File: src/rtl/br_train_sched_if.sv
// Commit/training bus between the branch commit stage, the training scheduler
// and the predictor table write port.
`ifndef AddrWidth
`define AddrWidth 32
`endif
`ifndef PredTableDepth
`define PredTableDepth 16
`endif

interface br_train_sched_if #(
    parameter int ADDR     = `AddrWidth,
    parameter int PRT_D    = `PredTableDepth,
    parameter int SIMBRCOM = 2
);
    localparam int IDX = $clog2(PRT_D);

    logic                     init_;
    logic [SIMBRCOM-1:0]      br_commit_;
    logic [SIMBRCOM-1:0]      br_taken_;
    logic [SIMBRCOM*ADDR-1:0] br_addr;
    logic                     upd_;
    logic [IDX-1:0]           upd_idx;
    logic                     upd_taken;
    logic                     upd_init;
    logic                     busy;
    logic [7:0]               drop_cnt;

    modport master (
        output init_, br_commit_, br_taken_, br_addr,
        input  upd_, upd_idx, upd_taken, upd_init, busy, drop_cnt
    );

    modport slave (
        input  init_, br_commit_, br_taken_, br_addr,
        output upd_, upd_idx, upd_taken, upd_init, busy, drop_cnt
    );
endinterface

File: src/rtl/br_train_sched.sv
// Branch predictor training scheduler: sweeps the table to weakly-not-taken
// on init, then drains a queue of committed branch outcomes one write per cycle.
`ifndef AddrWidth
`define AddrWidth 32
`endif
`ifndef PredTableDepth
`define PredTableDepth 16
`endif

module br_train_sched #(
    parameter int ADDR     = `AddrWidth,
    parameter int PRT_D    = `PredTableDepth,
    parameter int SIMBRCOM = 2,
    parameter int QDEPTH   = 8
) (
    input  logic          clk,
    input  logic          reset_,
    br_train_sched_if.slave bus
);
    localparam int IDX = $clog2(PRT_D);
    localparam int QW  = $clog2(QDEPTH) + 1;
    localparam int PW  = $clog2(QDEPTH);

    typedef enum logic {
        ST_INIT = 1'b0,
        ST_RUN  = 1'b1
    } state_t;

    state_t         state_r, state_s;
    logic [IDX-1:0] sweep_r, sweep_s;
    logic [IDX-1:0] q_idx_r   [QDEPTH];
    logic           q_taken_r [QDEPTH];
    logic [PW-1:0]  rd_ptr_r, wr_ptr_r;
    logic [QW-1:0]  occ_r;
    logic [7:0]     drop_r;
    logic           upd_n_r, upd_taken_r, upd_init_r;
    logic [IDX-1:0] upd_idx_r;

    logic           pop_s, wr_s, wr_taken_s, wr_init_s;
    logic [IDX-1:0] wr_idx_s;
    logic [QW-1:0]  free_s, n_push_s;
    logic [7:0]     n_drop_s;
    logic [8:0]     drop_sum_s;
    logic           push_en_s   [SIMBRCOM];
    logic [PW-1:0]  push_slot_s [SIMBRCOM];

    // Next state and the single table write of this cycle (sweep or drain).
    always_comb begin
        state_s    = state_r;
        sweep_s    = sweep_r;
        pop_s      = 1'b0;
        wr_s       = 1'b0;
        wr_idx_s   = '0;
        wr_taken_s = 1'b0;
        wr_init_s  = 1'b0;
        case (state_r)
            ST_INIT: begin
                wr_s      = 1'b1;
                wr_idx_s  = sweep_r;
                wr_init_s = 1'b1;
                if (!bus.init_) begin
                    sweep_s = '0;
                end else if (sweep_r == IDX'(PRT_D - 1)) begin
                    state_s = ST_RUN;
                    sweep_s = '0;
                end else begin
                    sweep_s = sweep_r + IDX'(1);
                end
            end
            ST_RUN: begin
                // An init request takes the cycle, so the queue head stays put.
                if (!bus.init_) begin
                    state_s = ST_INIT;
                    sweep_s = '0;
                end else if (occ_r != '0) begin
                    pop_s      = 1'b1;
                    wr_s       = 1'b1;
                    wr_idx_s   = q_idx_r[rd_ptr_r];
                    wr_taken_s = q_taken_r[rd_ptr_r];
                end else begin
                    pop_s = 1'b0;
                end
            end
            default: begin
                state_s = ST_INIT;
                sweep_s = '0;
            end
        endcase
    end

    // Allocate free slots to valid commit ports in ascending order; the rest drop.
    always_comb begin
        free_s   = QW'(QDEPTH) - occ_r + QW'(pop_s);
        n_push_s = '0;
        n_drop_s = 8'd0;
        for (int i = 0; i < SIMBRCOM; i++) begin
            push_en_s[i]   = 1'b0;
            push_slot_s[i] = wr_ptr_r + n_push_s[PW-1:0];
            if (!bus.br_commit_[i]) begin
                if (n_push_s < free_s) begin
                    push_en_s[i] = 1'b1;
                    n_push_s     = n_push_s + QW'(1);
                end else begin
                    n_drop_s = n_drop_s + 8'd1;
                end
            end else begin
                push_en_s[i] = 1'b0;
            end
        end
        drop_sum_s = {1'b0, drop_r} + {1'b0, n_drop_s};
    end

    // State, queue storage, drop counter and registered write strobe.
    always_ff @(posedge clk) begin
        if (!reset_) begin
            state_r     <= ST_INIT;
            sweep_r     <= '0;
            rd_ptr_r    <= '0;
            wr_ptr_r    <= '0;
            occ_r       <= '0;
            drop_r      <= 8'd0;
            upd_n_r     <= 1'b1;
            upd_idx_r   <= '0;
            upd_taken_r <= 1'b0;
            upd_init_r  <= 1'b0;
            for (int i = 0; i < QDEPTH; i++) begin
                q_idx_r[i]   <= '0;
                q_taken_r[i] <= 1'b0;
            end
        end else begin
            state_r <= state_s;
            sweep_r <= sweep_s;
            for (int i = 0; i < SIMBRCOM; i++) begin
                if (push_en_s[i]) begin
                    q_idx_r[push_slot_s[i]]   <= bus.br_addr[i*ADDR+2 +: IDX];
                    q_taken_r[push_slot_s[i]] <= ~bus.br_taken_[i];
                end
            end
            wr_ptr_r    <= wr_ptr_r + n_push_s[PW-1:0];
            rd_ptr_r    <= rd_ptr_r + PW'(pop_s);
            occ_r       <= occ_r + n_push_s - QW'(pop_s);
            drop_r      <= drop_sum_s[8] ? 8'd255 : drop_sum_s[7:0];
            upd_n_r     <= ~wr_s;
            upd_idx_r   <= wr_idx_s;
            upd_taken_r <= wr_taken_s;
            upd_init_r  <= wr_init_s;
        end
    end

    assign bus.upd_      = upd_n_r;
    assign bus.upd_idx   = upd_idx_r;
    assign bus.upd_taken = upd_taken_r;
    assign bus.upd_init  = upd_init_r;
    assign bus.drop_cnt  = drop_r;
    assign bus.busy      = (QW'(QDEPTH) - occ_r) < QW'(SIMBRCOM);
endmodule

File: src/flat_wrapper.sv
// flat-port wrapper written by rule: the top's interface ports become plain ports
module br_train_sched_flat 
#(
    parameter int ADDR     = `AddrWidth,
    parameter int PRT_D    = `PredTableDepth,
    parameter int SIMBRCOM = 2,
    parameter int QDEPTH   = 8
)
  (clk, reset_, bus_init_, bus_br_commit_, bus_br_taken_, bus_br_addr, bus_upd_, bus_upd_idx, bus_upd_taken, bus_upd_init, bus_busy, bus_drop_cnt);
  br_train_sched_if #(.ADDR(ADDR), .PRT_D(PRT_D), .SIMBRCOM(SIMBRCOM)) bus_i ();
  input  logic clk;
  input  logic reset_;
  input wire logic [$bits(bus_i.init_)-1:0] bus_init_;
  input wire logic [$bits(bus_i.br_commit_)-1:0] bus_br_commit_;
  input wire logic [$bits(bus_i.br_taken_)-1:0] bus_br_taken_;
  input wire logic [$bits(bus_i.br_addr)-1:0] bus_br_addr;
  output wire logic [$bits(bus_i.upd_)-1:0] bus_upd_;
  output wire logic [$bits(bus_i.upd_idx)-1:0] bus_upd_idx;
  output wire logic [$bits(bus_i.upd_taken)-1:0] bus_upd_taken;
  output wire logic [$bits(bus_i.upd_init)-1:0] bus_upd_init;
  output wire logic [$bits(bus_i.busy)-1:0] bus_busy;
  output wire logic [$bits(bus_i.drop_cnt)-1:0] bus_drop_cnt;
  assign bus_i.init_ = bus_init_;
  assign bus_i.br_commit_ = bus_br_commit_;
  assign bus_i.br_taken_ = bus_br_taken_;
  assign bus_i.br_addr = bus_br_addr;
  assign bus_upd_ = bus_i.upd_;
  assign bus_upd_idx = bus_i.upd_idx;
  assign bus_upd_taken = bus_i.upd_taken;
  assign bus_upd_init = bus_i.upd_init;
  assign bus_busy = bus_i.busy;
  assign bus_drop_cnt = bus_i.drop_cnt;
  br_train_sched #(.ADDR(ADDR), .PRT_D(PRT_D), .SIMBRCOM(SIMBRCOM), .QDEPTH(QDEPTH)) u_core (.clk(clk), .reset_(reset_), .bus(bus_i));
endmodule
File: config.mk
export PLATFORM = ihp-sg13g2
export DESIGN_NAME = br_train_sched_flat
export DESIGN_NICKNAME = d
export VERILOG_FILES = /design/src/rtl/br_train_sched_if.sv /design/src/rtl/br_train_sched.sv /design/src/flat_wrapper.sv
export SDC_FILE = /design/constraint.sdc
export NUM_CORES = 1
export LEC_CHECK = 0
export BUFFER_PORTS_ARGS = -buffer_cell sg13g2_buf_1
export CORE_MARGIN = 25
export CORE_UTILIZATION = 25
export CTS_CLUSTER_SIZE = 4
export DETAILED_ROUTE_END_ITERATION = 8
export PLACE_DENSITY = 0.49
export SLEW_MARGIN = 10
export SYNTH_ARGS = -nofsm -noshare
export SYNTH_HDL_FRONTEND = slang
export SYNTH_SLANG_ARGS = --single-unit
File: constraint.sdc
create_clock -name clk -period 3.3 [get_ports clk]
set_clock_uncertainty 0.1 [all_clocks]
set_input_delay 0.495 -clock clk [delete_from_list [all_inputs] [get_ports clk]]
set_output_delay 0.495 -clock clk [all_outputs]
set_load 0.1 [all_outputs]
==> impl_metrics.json <==
{
  "clock_latency_ps": 300,
  "drive_gt1_frac": 0.04006,
  "clock_sink_count": 70,
  "numPortBuffers": 30,
  "floorplan.initialDensity": 0.2530,
  "holdPathEnd": "u_core.q_idx_r[3][1]",
  "ios": 87,
  "track_usage": 0.04643,
  "antenna_found_initial": 0,
  "metal3RoutedLength_um": 8324,
  "final-setup-viol-count": 0,
  "ctsRootBufferMaster": "sg13g2_buf_8",
  "postCtsSetupBuffers": 0,
  "floorplan.rows": 47,
  "finalWeightedCongestion": 0.5157,
  "wl_metal2_um": 8699,
  "fp.dieH_um": 229.2,
  "run_status": "finished with violations",
  "worst_hold_startpoint": "u_core.q_idx_r[3][1]",
  "synthCells": 523,
  "p_total_uw": 2481,
  "drc": 0,
  "total_power_per_unit_cell_area_nw_per_um2": 267.4,
  "timing.critical_path.fanout_max": 8,
  "timing.fmax_ghz": 0.4688,
  "yosysSeqAreaShare": 0.4273,
  "rsz0062_at_grt": "no",
  "ys_ff_latch": 70,
  "cts_hold_buffers": 0,
  "synth-warning-count": 1,
  "taps": 0,
  "cap_viol_max_count": 0,
  "transition_time_at_the_pin_with_the_least_slew_margin_ps": 530.8,
  "avgRoutedWirePerCell_um": 28.19,
  "slew_headroom": 0.7883,
  "final_period_minus_worst_setup_slack_ps": 2133,
  "post_detailed_route_count_of_antenna_violating_nets": 0,
  "final-max-slew-violation-count": 0,
  "wirelength_um": 17590,
  "dp_hpwl_um": 13670,
  "grt_max_degree": 17,
  "r2r_setup_slack_ps": 1170,
  "post_drt_via_cell_ratio": 6.269,
  "via_count": 3912,
  "tritoncts": "done",
  "syn2layout_area_growth_pct": 15.60,
  "design.die.area_um2": 52520,
  "cts_max_level": 4,
  "antenna_cells_inserted": 0,
  "final_nets": 687,
  "die_width_um": 229.2,
  "crit_path_end_kind": "flop",
  "ff2ff_path_depth": 7,
  "fillers": 2136,
  "setup_tns_ps": 0,
  "most-common-layout-cells": "sg13g2_dfrbpq_1 (70), sg13g2_tiehi (70), sg13g2_o21ai_1 (67)",
  "dr.first_iter.drc_count": 223,
  "hold_violation_total_from_the_final_report": 0,
  "core_area_um2": 31720,
  "violations": "fanout limit",
  "max-clock-path-buffers": 2,
  "highest-signal-layer": "Metal5",
  "number_of_gates_resized_after_cts": 0,
  "required_time_of_the_critical_path_ps": 3380,
  "pre_cts_slack_ps": 907.7,
  "ys_types": 35,
  "metal4_length_um": 538,
  "clk_pin_slew_ps": 30,
  "grt_pass1_wl_um": 27120,
  "reg2reg_from": "u_core.occ_r[1]",
  "hold_class": "flop to flop",
  "regToRegEndpoint": "u_core.q_idx_r[5][3]",
  "drt-pass1-iter-count": 4,
  "final_worst_path_period_share": 0.6464,
  "cts_made_buffers": 17,
  "worst_hold_path.num_cells": 2,
  "start_to_end_type_of_the_worst_setup_path": "flop to flop",
  "vdd_ir_drop_max_uv": 3483,
  "setup_ws_ps": 1167,
  "power.static_leakage_uw": 1.441,
  "global_route.overflow_total": 0,
  "synth.cell_area_um2": 8025,
  "critical_path.startpoint_type": "flop",
  "first_global_vias": 4092,
  "timing.critical_path.arrival_ps": 2210,
  "fanout_violations": 1,
  "post_synth.cell_area_avg_um2": 15.34
}
per-stage QoR:
| step | hold WS, ps | utilization | cells | cell area, µm² |
|---|---|---|---|---|
| after floorplan | 164.4 | - | 592 | 8526 |
| after global placement | 181.9 | 0.2671 | 597 | 8473 |
| after detailed placement | 184.5 | 0.2671 | 597 | 8473 |
| final | 189.8 | 0.2924 | 624 | 9277 |
| after CTS | 193.1 | 0.2924 | 624 | 9277 |
| after global routing | 208.9 | 0.2924 | 624 | 9277 |
flip-flops by register name, summed over array words and instances (netlist names):
signal                cells
u_core.state_r            1
u_core.bus.upd_taken      1
u_core.rd_ptr_r           3
u_core.bus.upd_           1
u_core.sweep_r            4
u_core.bus.upd_init       1
u_core.bus.drop_cnt       8
u_core.wr_ptr_r           3
u_core.bus.upd_idx        4
u_core.occ_r              4
u_core.q_taken_r          8
u_core.q_idx_r           32
per-layer routing:
metal   global-route usage  up-vias
Metal2              0.1098     1768
Metal5                   0        -
Metal3             0.07877      102
Metal1                   -     2037
Metal4          0.00008430        5
critical path, cell delays in order (launching register included):
cell,delay [ps]
sg13g2_dfrbpq_1,230
sg13g2_nor2_2,170
sg13g2_and2_1,180
sg13g2_buf_1,180
sg13g2_a21oi_1,280
sg13g2_buf_1,190
sg13g2_a221oi_1,470
sg13g2_a21o_1,220
cell usage after synthesis, drive strengths merged:
| master | instances | share of area |
|---|---|---|
| buf | 50 | 0.056 |
| nand2 | 46 | 0.043 |
| and4 | 2 | 0.0036 |
| nor4 | 5 | 0.0068 |
| and2 | 11 | 0.012 |
| nor2b | 6 | 0.0068 |
| a22oi | 18 | 0.024 |
| o21ai | 67 | 0.076 |
| mux4 | 10 | 0.047 |
| or2 | 5 | 0.0057 |
| nand3 | 42 | 0.047 |
| nand4 | 4 | 0.0054 |
| mux2 | 12 | 0.027 |
| nor3 | 11 | 0.013 |
| or3 | 2 | 0.0032 |
| nand2b | 10 | 0.011 |
| a221oi | 8 | 0.014 |
| a21o | 32 | 0.051 |
| nor2 | 35 | 0.032 |
| inv | 22 | 0.015 |
| and3 | 1 | 0.0016 |
| xor2 | 5 | 0.0090 |
| xnor2 | 5 | 0.0090 |
| dfrbpq | 70 | 0.43 |
| a21oi | 43 | 0.050 |
| tiehi | 1 | 0.00090 |
kinds of logic (layout without fill, tap and decap cells):
group | Yosys count | count (layout) | synth area share
compound gates | 168 | 168 | 0.2152
xor+xnor | 10 | 10 | 0.01809
buf+inv | 72 | 104 | 0.07145
flops | 70 | 70 | 0.4273
mux | 22 | 22 | 0.07484
other cells | 1 | 70 | 0.0009044
simple gates | 180 | 180 | 0.1922
where the power goes:
group,switching [µW],total (µW),internal [µW]
combinational,141,210,68.9
sequential,20.1,1230,1210
clock,309,1040,734
layout make-up:
cell class                 count  area (µm²)  share of cell area
sequential                    70        3429              0.3696
inverter                      22       121.6             0.01310
tie                           70       508.0             0.05476
timing repair buffer          55       399.2             0.04303
clock inverter                10       54.43            0.005867
multi-input combinational    380        4015              0.4328
clock buffer                  17       749.3             0.08077
worst max-delay path by stage:
stage	from	end	depth (start not counted)
after floorplan	u_core.occ_r[1]	bus_busy	4
after global placement	bus_init_	u_core.q_idx_r[1][1]	8
after detailed placement	bus_init_	u_core.q_taken_r[7]	8
after CTS	u_core.occ_r[1]	u_core.q_idx_r[5][1]	7
after global routing	u_core.occ_r[1]	u_core.q_idx_r[5][2]	7
final	u_core.occ_r[1]	u_core.q_idx_r[5][3]	7
Note: power is estimated with default switching activity, not from simulation.
